==> src/rtl/position_tracker_pkg.sv <==
// Shared constants and helpers for the multi-channel stepper position tracker.
package position_tracker_pkg;

  localparam int unsigned CH_A  = 0;
  localparam int unsigned CH_B  = 1;
  localparam int unsigned CH_Z  = 2;
  localparam int unsigned CH_E1 = 3;

  localparam logic DIR_FWD = 1'b0;

  localparam int unsigned DEF_NUM_CH      = 4;
  localparam int unsigned DEF_POS_W       = 32;
  localparam int unsigned DEF_SYNC_STAGES = 2;

  typedef enum logic [1:0] {
    STEP_NONE = 2'd0,
    STEP_UP   = 2'd1,
    STEP_DOWN = 2'd2
  } step_kind_e;

  function automatic logic is_forward(input logic dir, input logic inv);
    return (dir ^ inv) == DIR_FWD;
  endfunction

endpackage

==> src/rtl/position_tracker_step_channel.sv <==
// One tracked channel: input synchronisers, step edge detect, signed counter with preset and sticky wrap flag.
module step_channel
  import position_tracker_pkg::*;
#(
  parameter int unsigned POS_W       = DEF_POS_W,
  parameter int unsigned SYNC_STAGES = DEF_SYNC_STAGES
) (
  input  logic             clk,
  input  logic             reset,
  input  logic             step,
  input  logic             direction,
  input  logic             enable_n,
  input  logic             inversion,
  input  logic             load,
  input  logic [POS_W-1:0] load_value,
  input  logic             clear_ovf,
  output logic [POS_W-1:0] pos,
  output logic             step_seen,
  output logic             overflow
);

  localparam logic [POS_W-1:0] POS_MAX = {1'b0, {(POS_W-1){1'b1}}};
  localparam logic [POS_W-1:0] POS_MIN = {1'b1, {(POS_W-1){1'b0}}};
  localparam logic [POS_W-1:0] POS_ONE = POS_W'(1);

  logic [SYNC_STAGES-1:0] step_sync;
  logic [SYNC_STAGES-1:0] dir_sync;
  logic [SYNC_STAGES-1:0] en_n_sync;
  logic                   step_prev;
  step_kind_e             step_req;
  logic                   wrap;

  // The qualified edge is registered together with its direction, so the
  // counter sees one step request one cycle after the edge is detected.
  always_ff @(posedge clk or negedge reset) begin
    if (!reset) begin
      step_sync <= '0;
      dir_sync  <= '0;
      en_n_sync <= '0;
      step_prev <= 1'b0;
      step_req  <= STEP_NONE;
    end else begin
      step_sync <= {step_sync[SYNC_STAGES-2:0], step};
      dir_sync  <= {dir_sync[SYNC_STAGES-2:0], direction};
      en_n_sync <= {en_n_sync[SYNC_STAGES-2:0], enable_n};
      step_prev <= step_sync[SYNC_STAGES-1];
      if (step_sync[SYNC_STAGES-1] && !step_prev && !en_n_sync[SYNC_STAGES-1]) begin
        step_req <= is_forward(dir_sync[SYNC_STAGES-1], inversion) ? STEP_UP : STEP_DOWN;
      end else begin
        step_req <= STEP_NONE;
      end
    end
  end

  always_comb begin
    wrap = 1'b0;
    if (!load) begin
      wrap = ((step_req == STEP_UP)   && (pos == POS_MAX)) ||
             ((step_req == STEP_DOWN) && (pos == POS_MIN));
    end
  end

  always_ff @(posedge clk or negedge reset) begin
    if (!reset) begin
      pos       <= '0;
      step_seen <= 1'b0;
      overflow  <= 1'b0;
    end else begin
      step_seen <= 1'b0;
      if (load) begin
        pos <= load_value;
      end else if (step_req == STEP_UP) begin
        pos       <= pos + POS_ONE;
        step_seen <= 1'b1;
      end else if (step_req == STEP_DOWN) begin
        pos       <= pos - POS_ONE;
        step_seen <= 1'b1;
      end

      if (wrap) begin
        overflow <= 1'b1;
      end else if (clear_ovf) begin
        overflow <= 1'b0;
      end
    end
  end

endmodule

==> src/rtl/position_tracker.sv <==
// Multi-channel step position tracker with registered CoreXY (or direct) X/Y outputs.
module position_tracker
  import position_tracker_pkg::*;
#(
  parameter int unsigned NUM_CH      = DEF_NUM_CH,
  parameter int unsigned POS_W       = DEF_POS_W,
  parameter int unsigned SYNC_STAGES = DEF_SYNC_STAGES,
  parameter int unsigned COREXY      = 1
) (
  input  logic                    clk,
  input  logic                    reset,
  input  logic [NUM_CH-1:0]       step,
  input  logic [NUM_CH-1:0]       direction,
  input  logic [NUM_CH-1:0]       enable_n,
  input  logic [NUM_CH-1:0]       inversion,
  input  logic [NUM_CH-1:0]       load,
  input  logic [NUM_CH*POS_W-1:0] load_value,
  input  logic                    clear_ovf,
  output logic [NUM_CH*POS_W-1:0] pos,
  output logic [POS_W-1:0]        pos_x,
  output logic [POS_W-1:0]        pos_y,
  output logic [NUM_CH-1:0]       step_seen,
  output logic [NUM_CH-1:0]       overflow
);

  logic [POS_W-1:0] pos_ch [NUM_CH];
  logic [POS_W:0]   sum_ab;
  logic [POS_W:0]   diff_ab;

  for (genvar i = 0; i < NUM_CH; i++) begin : g_ch
    step_channel #(
      .POS_W      (POS_W),
      .SYNC_STAGES(SYNC_STAGES)
    ) u_ch (
      .clk       (clk),
      .reset     (reset),
      .step      (step[i]),
      .direction (direction[i]),
      .enable_n  (enable_n[i]),
      .inversion (inversion[i]),
      .load      (load[i]),
      .load_value(load_value[i*POS_W +: POS_W]),
      .clear_ovf (clear_ovf),
      .pos       (pos_ch[i]),
      .step_seen (step_seen[i]),
      .overflow  (overflow[i])
    );
    assign pos[i*POS_W +: POS_W] = pos_ch[i];
  end

  // Sign-extend by one bit so the halving never loses the carry/borrow.
  always_comb begin
    sum_ab  = {pos_ch[CH_A][POS_W-1], pos_ch[CH_A]} + {pos_ch[CH_B][POS_W-1], pos_ch[CH_B]};
    diff_ab = {pos_ch[CH_A][POS_W-1], pos_ch[CH_A]} - {pos_ch[CH_B][POS_W-1], pos_ch[CH_B]};
  end

  always_ff @(posedge clk or negedge reset) begin
    if (!reset) begin
      pos_x <= '0;
      pos_y <= '0;
    end else if (COREXY != 0) begin
      pos_x <= sum_ab[POS_W:1];
      pos_y <= diff_ab[POS_W:1];
    end else begin
      pos_x <= pos_ch[CH_A];
      pos_y <= pos_ch[CH_B];
    end
  end

endmodule

==> config.mk <==
export PLATFORM = asap7
export DESIGN_NAME = position_tracker
export DESIGN_NICKNAME = d
export VERILOG_FILES = /design/src/rtl/position_tracker_pkg.sv /design/src/rtl/position_tracker_step_channel.sv /design/src/rtl/position_tracker.sv
export SDC_FILE = /design/constraint.sdc
export NUM_CORES = 1
export LEC_CHECK = 0
export ABC_AREA = 1
export BUFFER_PORTS_ARGS = -buffer_cell BUFx2_ASAP7_75t_R
export CAP_MARGIN = 15
export CORE_ASPECT_RATIO = 0.9
export CORE_MARGIN = 1
export CORE_UTILIZATION = 61
export CORNER = TC
export CTS_BUF_LIST = BUFx8_ASAP7_75t_R
export DETAILED_ROUTE_END_ITERATION = 12
export GPL_TIMING_DRIVEN = 0
export PLACE_DENSITY = 0.85
export SLEW_MARGIN = 20
export SYNTH_ARGS = -nofsm -noshare
export SYNTH_HDL_FRONTEND = slang
export SYNTH_SLANG_ARGS = --single-unit
==> constraint.sdc <==
# times in ps, capacitances in fF
create_clock -name clk -period 450 [get_ports clk]
set_input_delay 67.5 -clock clk [delete_from_list [all_inputs] [get_ports clk]]
set_output_delay 67.5 -clock clk [all_outputs]
set_load 10 [all_outputs]
==> results by group, run 1 <==
Global routing
  • Gr usage total: 16.5%
  • First-pass GRT wire length: 14,300 um
  • Global route total overflow: 0
  • Number of global-route vias before repair: 26,900
  • Largest net degree at the start of global routing: 71

Worst setup path
  • Worst Path Max Fanout: 10
  • CP arrival: 511 ps
  • CP most frequent cell: AOI21x1
  • Top delay family on crit path: buffers and inverters
  • Worst Setup End Kind: register
  • Crit-path slowest cell: DFFASRHQNx1
  • Worst-case reg-to-reg path depth: 13
  • Crit-path cells: NAND2x2, BUFx6f, BUFx4f, BUFx4f, FAx1, AOI21x1, AOI21x1, NOR3x1, BUFx3, OAI21x1, NAND3x1, AOI21x1, OAI21x1
  • Crit path largest cell delay: 78 ps
  • Worst r2r src: g_ch[1].u_ch.step_req[1]
  • Worst EP required: 518 ps
  • Bufs and invs on worst path: 4
  • R2R Setup Slk: 8 ps
  • Critical R2R Capture: g_ch[1].u_ch.pos[20]
  • Crit start category: register
  • Critical path type: register to register

Cells and area
  • Diodes inserted: 0
  • Area grow syn2layout: 16.7%
  • Fraction of layout cells with a size suffix above 1: 33.2%
  • Layout fillers: 2,869
  • Net count, final: 3,852
  • Core Util, Final: 72.3%

Floorplan
  • Die Area: 674 sq um
  • Die height: 24.7 um
  • I/O pins: 351
  • Num rows: 83
  • Chip width: 27.2 um
  • Initial Utilization: 61.9%
  • Core region area: 565 sq um

STA
  • Final min period: 442 ps
  • Final setup fails: 0
  • Setup WS post-layout: 7.54 ps
  • Slew HR: 50.5%
  • Final hold viol count: 0
  • Maximum clock frequency: 2260 MHz
  • Final period util: 98.3%
  • Worst slew pin tran: 158 ps
  • Fin. max-slew vios: 0
  • Layout Skew: 7.99 ps
  • Hold Slack: 5.13 ps

Route
  • Routed WL: 9410 um
  • M3 wire len: 4650 um
  • Top routing layer in use: M6
  • DRC: 0
  • Drt wl/cell: 2.40 um
  • WL M4: 1460 um
  • Final ANT Viol Nets: 0
  • Routed vias/inst: 7.44
  • Pre-antenna DRT Iters: 4
  • Routed M2 length: 2900 um
  • Via count: 29,200
  • Initial DRC count: 528

Synth
  • Synth top area cells: DFFASRHQNx1 (26%), XOR2x2 (11%), OAI21x1 (8.9%)
  • Post-synth top flop: DFFASRHQNx1
  • Fraction of the mapped netlist area in adder cells: 0.542%
  • Cell taking the most area after synthesis: DFFASRHQNx1
  • Top cell type's share of synthesized area: 25.6%
  • Synth warn: 1
  • Post-synthesis simple-gate area fraction: 26.4%
  • Mean Syn Cell Area: 0.118 sq um
  • FF+latch count, synth: 236
  • Unique masters post-synth: 41
  • Syn Inst Count: 2,967
  • Compound-Gate Fraction of Synth Area: 26.4%
  • FFs w/ async S/R, synth: 100%
  • Largest family of logic cells by synthesized area: simple AND/OR/NAND/NOR gates
  • Post-synthesis xor/xnor area fraction: 11.8%
  • Register area share after synthesis: 25.6%
  • Post-Synthesis Cell Area: 350 sq um

Flow run
  • Max-cap viol count: 0

Worst hold path
  • HP Class: input pin to register
  • Hold Path Origin: load_value[95]
  • Hold Path Depth: 3
  • Hold Path End: g_ch[2].u_ch.pos[31]

Power and ir drop
  • LEAKAGE: 293 nW
  • P per Cell Area: 8700 nW/um^2
  • VDD IR max: 0.00899 V
  • Final Power: 3.56 mW

Placed design
  • GP Congestion: 0.691
  • DP Wirelength: 7830 um
  • Place WS: -5.55 ps
  • Port Buffer Count: 349

Clocking
  • TritonCTS Buffers: 30
  • H-tree levels: 1
  • CTS Sinks: 236
  • Clock slew at reported path FFs: 15 ps
  • CTS tree: built
  • CTS root buffer: BUFx8
  • Clock buffer depth: 3
  • Clock Latency Late Sink: 90 ps

Run status
  • Status: finished, final reports clean
==> placed cells by master (no fill, tap or decap), types with 20 or more instances in the layout <==
cell         Yosys  routed
AO21x1         241     241
AND3x1          38      38
XOR2x2         233     233
OAI21x1        268     268
INVx2           14      25
XNOR2x2         20      20
NAND2x1        284     284
AND2x2         227     227
TIEHIx1          1     236
NOR2x1         295     295
OA21x2          72      72
BUFx2          105     554
AND4x1          65      65
BUFx8            0      38
AO22x1          35      35
INVx1          477     479
DFFASRHQNx1    236     236
AOI21x1        131     131
AOI22x1         73      73
==> how the worst max path moves through the flow <==
stage	slack [ps]	cells after the start	to	from
2_1_floorplan	32	11	g_ch[0].u_ch.pos[22]	g_ch[0].u_ch.pos[1]
3_3_place_gp	-63	1	g_ch[1].u_ch.step_sync[0]	reset
3_5_place_dp	-6	12	g_ch[2].u_ch.pos[20]	g_ch[2].u_ch.step_req[0]
4_1_cts	9	13	g_ch[1].u_ch.pos[28]	g_ch[1].u_ch.step_req[0]
5_1_grt	-0.9	13	g_ch[1].u_ch.pos[20]	g_ch[1].u_ch.step_req[1]
6_report	8	13	g_ch[1].u_ch.pos[20]	g_ch[1].u_ch.step_req[1]
==> per-layer routing <==
metal | track usage [%] | up-vias
M1 | - | 10800
M2 | 37.4 | 15500
M3 | 34.7 | 2571
M4 | 4.27 | 361
M5 | 4.00 | 2
M6 | 0 | 0
M7 | 0 | -
==> registers in the layout, indices dropped and copies added, names as in the netlist <==
name and cells:
pos_y 32, g_ch.u_ch.step_seen 4, g_ch.u_ch.overflow 4, g_ch.u_ch.step_sync 8, g_ch.u_ch.dir_sync 8, g_ch.u_ch.en_n_sync 8, pos_x 32, g_ch.u_ch.pos 128
g_ch.u_ch.step_req 8, g_ch.u_ch.step_prev 4
==> kinds of logic after synthesis <==
family / after synthesis
simple gates: 1006
compound gates: 835
buf+inv: 621
xor+xnor: 258
flops: 236
fa+ha+maj: 10
other cells: 1
==> worst reg2reg max path: stages (launching register included) <==
cell and delay, ps:
DFFASRHQNx1 78, NAND2x2 37, BUFx6f 31, BUFx4f 32
BUFx4f 36, FAx1 31, AOI21x1 29, AOI21x1 30
NOR3x1 31, BUFx3 27, OAI21x1 11, NAND3x1 16
AOI21x1 13, OAI21x1 18
==> report_power, final <==
part           switching [mW]  total, mW  internal [mW]  leakage (nW)
logic                    1.47       2.24          0.774           242
registers              0.0766      0.788          0.711          41.1
clock network           0.240      0.526          0.286          9.73
total                    1.78       3.56           1.77           293
==> Yosys cell counts (11+ instances only) <==
| cell type | n |
|---|---|
| AND2x2 | 227 |
| AND3x1 | 38 |
| AND4x1 | 65 |
| AND5x1 | 14 |
| AO21x1 | 241 |
| AO221x1 | 11 |
| AO22x1 | 35 |
| AOI21x1 | 131 |
| AOI22x1 | 73 |
| BUFx2 | 105 |
| BUFx3 | 13 |
| DFFASRHQNx1 | 236 |
| INVx1 | 477 |
| INVx2 | 14 |
| NAND2x1 | 284 |
| NAND3x1 | 18 |
| NOR2x1 | 295 |
| OA21x2 | 72 |
| OAI21x1 | 268 |
| OR3x1 | 13 |
| OR4x1 | 19 |
| XNOR2x2 | 20 |
| XOR2x2 | 233 |
==> layout make-up <==
type | instances | area, sq um | share of cell area, %
multi-input combinational | 2109 | 228 | 55.9
buffer | 128 | 10.3 | 2.53
clock inverter | 17 | 1.01 | 0.246
timing repair buffer | 460 | 34.8 | 8.52
inverter | 492 | 21.8 | 5.35
tap | 208 | 6.07 | 1.48
sequential | 236 | 89.5 | 21.9
clock buffer | 37 | 6.47 | 1.58
tie | 236 | 10.3 | 2.53
==> timing repair <==
| item | in CTS | in global routing |
|---|---|---|
| endpoints found under the setup margin | 2 | 5 |
| pin swaps | 2 | 3 |
| setup buffers | 2 | 4 |
| endpoints found under the hold margin | 121 | 12 |
| hold buffers | 90 | 12 |
| gates resized for setup | 0 | 1 |
==> through the flow <==
step / std cells / TNS, ps / instance area [sq um]
5_1_grt: 3923 / -0.927 / 409
4_1_cts: 3908 / 0 / 407
3_5_place_dp: 3762 / -7.72 / 393
3_3_place_gp: 3759 / -9649 / 392
6_report: 3923 / 0 / 409
2_1_floorplan: 3202 / 0 / 360
No activity file was read; power rests on OpenSTA's default activity.
==> inputs of run 2 (changes only) <==
clock period = 460 ps   (was 450 ps; I/O delays follow)
==> run 2 against run 1 <==
Fmax fell by 1.5%. Worst setup slack improved by 3.3 ps. Hold slack worse by 0.91 ps. Via count is essentially flat. Design area fell by 0.26%. Critical path type unchanged.
==> results by group, run 2 (synthesized netlist as in run 1, its figures left out) <==
Cells and area
  • Diodes inserted: 0
  • Biggest regs: g_ch.u_ch.pos: 128 flops, pos_x: 32 flops, pos_y: 32 flops
  • Fraction of layout cells with a size suffix above 1: 32.9%
  • Largest register by flop count: g_ch.u_ch.pos
  • Net count, final: 3,838
  • Most frequent cells in the layout: BUFx2 (542), INVx1 (480), NOR2x1 (295)
  • Finished Cell Area: 408 sq um
  • Most common cell after layout, fill and taps aside: BUFx2
  • Post-route insts no fill: 3,909
  • Max reg flops: 128
  • Area grow syn2layout: 16.4%

Route
  • Routed M2 length: 2890 um
  • Drt wl/cell: 2.40 um
  • Pre-antenna DRT Iters: 4
  • WL M4: 1470 um
  • Final ANT Viol Nets: 0
  • Via count: 29,200
  • M3 wire len: 4640 um
  • Initial DRC count: 539
  • Routed WL: 9400 um
  • Routed vias/inst: 7.46
  • DRC: 0

STA
  • Final hold viol count: 0
  • Worst slew pin tran: 167 ps
  • Maximum clock frequency: 2230 MHz
  • Fin. max-slew vios: 0
  • Setup TNS: 0 ps
  • Final setup fails: 0
  • Final period util: 97.6%
  • Slew HR: 47.8%
  • Setup WS post-layout: 10.9 ps
  • Layout Skew: 8.25 ps
  • Final min period: 449 ps

Worst hold path
  • HP Class: input pin to register
  • Hold Path Origin: load_value[35]

Floorplan
  • Num rows: 83
  • Chip width: 27.2 um
  • I/O pins: 351
  • Core region area: 565 sq um
  • Die height: 24.7 um
  • Die Area: 674 sq um
  • Initial Utilization: 61.9%

Worst setup path
  • Crit-path slowest cell: DFFASRHQNx1
  • Critical path type: register to register
  • Worst r2r src: g_ch[0].u_ch.step_req[0]
  • CP arrival: 520 ps
  • R2R Setup Slk: 11 ps
  • Worst Setup End Kind: register
  • Crit path largest cell delay: 67 ps
  • Crit start category: register
  • Crit-path cells: INVx2, NAND2x2, BUFx3, BUFx3, FAx1, AOI21x1, AND2x2, AOI21x1, NOR2x1, NOR2x1, OAI21x1, AND2x2, OAI21x1
  • Worst Path Max Fanout: 10
  • Critical Path Start: g_ch[0].u_ch.step_req[0]
  • Worst EP required: 531 ps

Clocking
  • TritonCTS Buffers: 30
  • CTS tree: built
  • H-tree levels: 1
  • Clock buffer depth: 3
  • Clock slew at reported path FFs: 15 ps
  • Clock Latency Late Sink: 91 ps
  • CTS root buffer: BUFx8
  • CTS Sinks: 236

Global routing
  • First-pass GRT wire length: 14,200 um
  • Largest net degree at the start of global routing: 71
  • Number of global-route vias before repair: 26,800
  • Global route total overflow: 0
  • Gr usage total: 16.5%

Power and ir drop
  • VDD IR max: 0.00878 V
  • LEAKAGE: 291 nW
  • Final Power: 3.48 mW
  • P per Cell Area: 8530 nW/um^2

Placed design
  • Cells after DPL: 3,762
  • Placed inst area: 393 sq um
  • DP Wirelength: 7830 um
  • Port Buffer Count: 349
  • Place WS: 4.45 ps
  • GP Congestion: 0.691

Flow run
  • Max-cap viol count: 0

Run status
  • Status: finished, final reports clean
-- run 2: report_power, final --
group	total (mW)	leakage (nW)	internal [mW]	switching, mW
combinational	2.19	240	0.755	1.43
sequential	0.771	41.1	0.696	0.0750
clock	0.515	9.73	0.280	0.235
total	3.48	291	1.73	1.74
-- run 2: final cells by class --
cell class	count	area, sq um
sequential	236	89.5
timing repair buffer	445	33.7
clock buffer	37	6.47
tap	208	6.07
clock inverter	17	1.01
tie	236	10.3
multi-input combinational	2109	228
fill	2890	158
inverter	492	21.8
buffer	129	10.4
-- run 2: worst max-delay path, delay by kind of cell, from the launching register on --
| family | cells | cell delay (ps) |
|---|---|---|
| adders and majority gates | 1 | 44 |
| and+or+nand+nor | 5 | 127 |
| DFF | 1 | 67 |
| buffers and inverters | 3 | 103 |
| AOI/OAI and AO/OA | 4 | 82 |
-- run 2: routing by layer --
layer  track usage [%]  vias to the layer above
M4                4.29                      365
M2                37.4                    15600
M6                   0                        2
M3                34.5                     2520
M7                   0                        -
M1                   -                    10700
M5                3.99                        6
-- run 2: stage by stage --
step	hold WS (ps)	utilization (%)
5_1_grt	0.129	72.1
6_report	4.23	72.1
4_1_cts	0.00890	71.9
3_5_place_dp	47.5	69.6
2_1_floorplan	46.6	-
3_3_place_gp	46.8	69.3
-- run 2: worst paths after layout --
path | end | cells after the start
max | g_ch[0].u_ch.pos[22] | 13
min | g_ch[1].u_ch.pos[3] | 3
max reg2reg | g_ch[0].u_ch.pos[22] | 13
min reg2reg | g_ch[3].u_ch.step_sync[1] | 1
max in group asynchronous | pos_x[3] | 4
min in group asynchronous | g_ch[2].u_ch.pos[20] | 2
-- run 2: what timing repair did --
item,4_1_cts,5_1_grt
setup buffers,0,3
hold buffers,76,14
resized for setup,0,1
setup endpoints to repair,0,5
hold endpoints to repair,108,14
==> inputs of run 3 (changes only) <==
ABC_AREA = unset   (was 1)
CORE_UTILIZATION = 60   (was 61)
PLACE_DENSITY = 0.84   (was 0.85)
==> run 3 against run 2 <==
The flow now finishes with violations (negative setup slack). Register-to-register slack got worse by 19 ps. Die area fell by 5.5%. Area after synthesis fell by 7.5%. Critical path depth did not move. Hold slack improved by 0.88 ps. Largest power group unchanged.
==> results by group, run 3 <==
STA
  • Setup WS post-layout: -8.25 ps
  • RSZ-0062 raised after global routing: true
  • Maximum clock frequency: 2140 MHz
  • Setup TNS: -12.2 ps
  • Fin. max-slew vios: 0
  • Hold Slack: 5.11 ps
  • Worst slew pin tran: 159 ps
  • Layout Skew: 7.17 ps
  • Final hold viol count: 0
  • Slew HR: 50.4%
  • Final setup fails: 3
  • Final min period: 468 ps
  • Final period util: 102%

Cells and area
  • Area grow syn2layout: 19.4%
  • Core Util, Final: 72.4%
  • Largest register by flop count: g_ch.u_ch.pos
  • Layout fillers: 2,647
  • Most common cell after layout, fill and taps aside: BUFx2
  • Most frequent cells in the layout: BUFx2 (572), INVx1 (293), DFFASRHQNx1 (236), TIEHIx1 (236), AO21x1 (202)
  • Max reg flops: 128
  • Finished Cell Area: 387 sq um
  • Post-route insts no fill: 3,526
  • Net count, final: 3,502
  • Diodes inserted: 0
  • Fraction of layout cells with a size suffix above 1: 45.2%
  • Biggest regs: g_ch.u_ch.pos: 128 flops, pos_x: 32 flops, pos_y: 32 flops

Worst setup path
  • Worst Setup EP: g_ch[0].u_ch.pos[27]
  • Crit start category: register
  • Worst Path Max Fanout: 10
  • R2R Setup Slk: -8 ps
  • Worst EP required: 545 ps
  • CP arrival: 553 ps
  • Critical R2R Capture: g_ch[0].u_ch.pos[27]
  • Worst Setup End Kind: register
  • Critical path type: register to register
  • Critical Path Start: g_ch[0].u_ch.step_req[0]
  • Worst r2r src: g_ch[0].u_ch.step_req[0]
  • Worst-case reg-to-reg path depth: 13

Run status
  • Status: finished, violations left
  • Failing checks: negative setup slack

Synth
  • Post-synthesis xor/xnor area fraction: 11.1%
  • Synth top area cells: DFFASRHQNx1 (28%), XNOR2x2 (8.5%), AO21x1 (5.6%)
  • Top post-synthesis cells by count: INVx1 (296), DFFASRHQNx1 (236), AO21x1 (206)
  • FFs w/ async S/R, synth: 100%
  • Most common cell in the netlist: INVx1
  • Unique masters post-synth: 54
  • Largest family of logic cells by synthesized area: simple AND/OR/NAND/NOR gates
  • Synth warn: 1
  • Fraction of the mapped netlist area in adder cells: 2.65%
  • Post-Synthesis Cell Area: 324 sq um
  • Mean Syn Cell Area: 0.126 sq um
  • FF+latch count, synth: 236
  • Post-synthesis simple-gate area fraction: 26.1%
  • Register area share after synthesis: 27.6%
  • Syn Inst Count: 2,579
  • Post-synth top flop: DFFASRHQNx1
  • Compound-Gate Fraction of Synth Area: 23.2%
  • Top cell type's share of synthesized area: 27.6%
  • Cell taking the most area after synthesis: DFFASRHQNx1

Route
  • Initial DRC count: 807
  • DRC: 0
  • Routed vias/inst: 8.45
  • Pre-antenna DRT Iters: 7
  • Routed WL: 9890 um
  • Final ANT Viol Nets: 0
  • Drt wl/cell: 2.81 um
  • Via count: 29,800

Clocking
  • Clock Latency Late Sink: 89 ps
  • Clock slew at reported path FFs: 16 ps
  • Clock buffer depth: 3
  • H-tree levels: 1
  • TritonCTS Buffers: 29
  • CTS Sinks: 236
  • CTS tree: built
  • CTS root buffer: BUFx8

Placed design
  • Placed inst area: 368 sq um
  • Port Buffer Count: 350
  • Cells after DPL: 3,329
  • GP Congestion: 0.654
  • DP Wirelength: 7570 um

Power and ir drop
  • P per Cell Area: 7350 nW/um^2
  • LEAKAGE: 306 nW
  • VDD IR max: 0.00540 V

Floorplan
  • Num rows: 81
  • Die height: 24.0 um
  • Die Area: 637 sq um
  • Initial Utilization: 60.7%
  • I/O pins: 351
  • Chip width: 26.5 um
  • Core region area: 534 sq um

Global routing
  • Largest net degree at the start of global routing: 73
  • Gr usage total: 17.8%
  • Global route total overflow: 0
  • Number of global-route vias before repair: 26,400
  • First-pass GRT wire length: 14,500 um

Worst hold path
  • Hold Path Origin: load_value[14]
  • HP Class: input pin to register

Flow run
  • Max-cap viol count: 0
[run 3: final cells by class]
class / count / area, sq um / area share (%)
well taps: 162 / 4.72 / 1.22
clock inverters: 14 / 0.758 / 0.196
inverters: 306 / 14.0 / 3.62
plain buffers: 201 / 16.4 / 4.25
clock buffers: 38 / 6.65 / 1.72
multi-input cells: 1823 / 204 / 52.9
tie cells: 236 / 10.3 / 2.67
flip-flops and latches: 236 / 89.5 / 23.1
repair buffers: 510 / 39.8 / 10.3
[run 3: where the power goes]
group	switching [mW]	internal (mW)	total (mW)	leakage (nW)
Sequential	0.0618	0.670	0.732	42.0
Clock	0.228	0.285	0.513	9.69
Combinational	1.00	0.593	1.60	254
Total	1.29	1.55	2.84	306
[run 3: worst max-delay path, cell delays in order, from the launching register on]
cell	delay, ps
DFFASRHQNx1	69
INVx1	22
BUFx3	21
BUFx3	15
BUFx3	15
BUFx3	26
AO211x2	37
AOI22x1	11
AND3x1	28
OR5x1	61
NAND3x1	33
AOI22x1	32
AO222x2	50
OA211x2	38
[run 3: logic make-up after synthesis]
family                     Yosys count
buffers and inverters              519
xor gates and xnor gates           223
other                                1
adders and majority gates           61
AOI/OAI and AO/OA                  657
and+or+nand+nor                    882
DFF                                236
[run 3: timing repair]
| item | in CTS | in global routing |
|---|---|---|
| setup buffers | 70 | 27 |
| cloned | 1 | 0 |
| pin swaps | 39 | 41 |
| endpoints found under the setup margin | 60 | 31 |
| hold endpoints to repair | 94 | 14 |
| resized for setup | 19 | 13 |
| hold buffers | 46 | 14 |
[run 3: layer usage]
metal  share of wire (%)  GRT usage [%]  wire length [um]  vias to the layer above
M1                     -              -                 -                    10300
M2                    28           37.5              2780                    15600
M3                    49           37.6              4880                     3388
M4                    17           6.49              1670                      551
M5                   5.5           5.40               543                       12
M6                  0.13              0                13                        4
M7                  0.11          0.166                11                        -
[run 3: worst min path at each step]
stage                                     endpoint  slack, ps  cells past startpoint
after floorplan           g_ch[0].u_ch.dir_sync[1]         47                      1
after global placement    g_ch[2].u_ch.dir_sync[1]         47                      1
after detailed placement  g_ch[1].u_ch.dir_sync[1]         47                      1
after CTS                     g_ch[3].u_ch.pos[12]       0.02                      2
after global routing          g_ch[2].u_ch.pos[11]        0.2                      2
final                         g_ch[0].u_ch.pos[14]          5                      2
[run 3: metrics by stage]
step	power [mW]	worst slack, ps
after detailed placement	2.27	-123
after CTS	2.81	-9.35
after global routing	2.91	-12.1
after global placement	2.26	-118
final	2.84	-8.25
after floorplan	1.98	-66.4
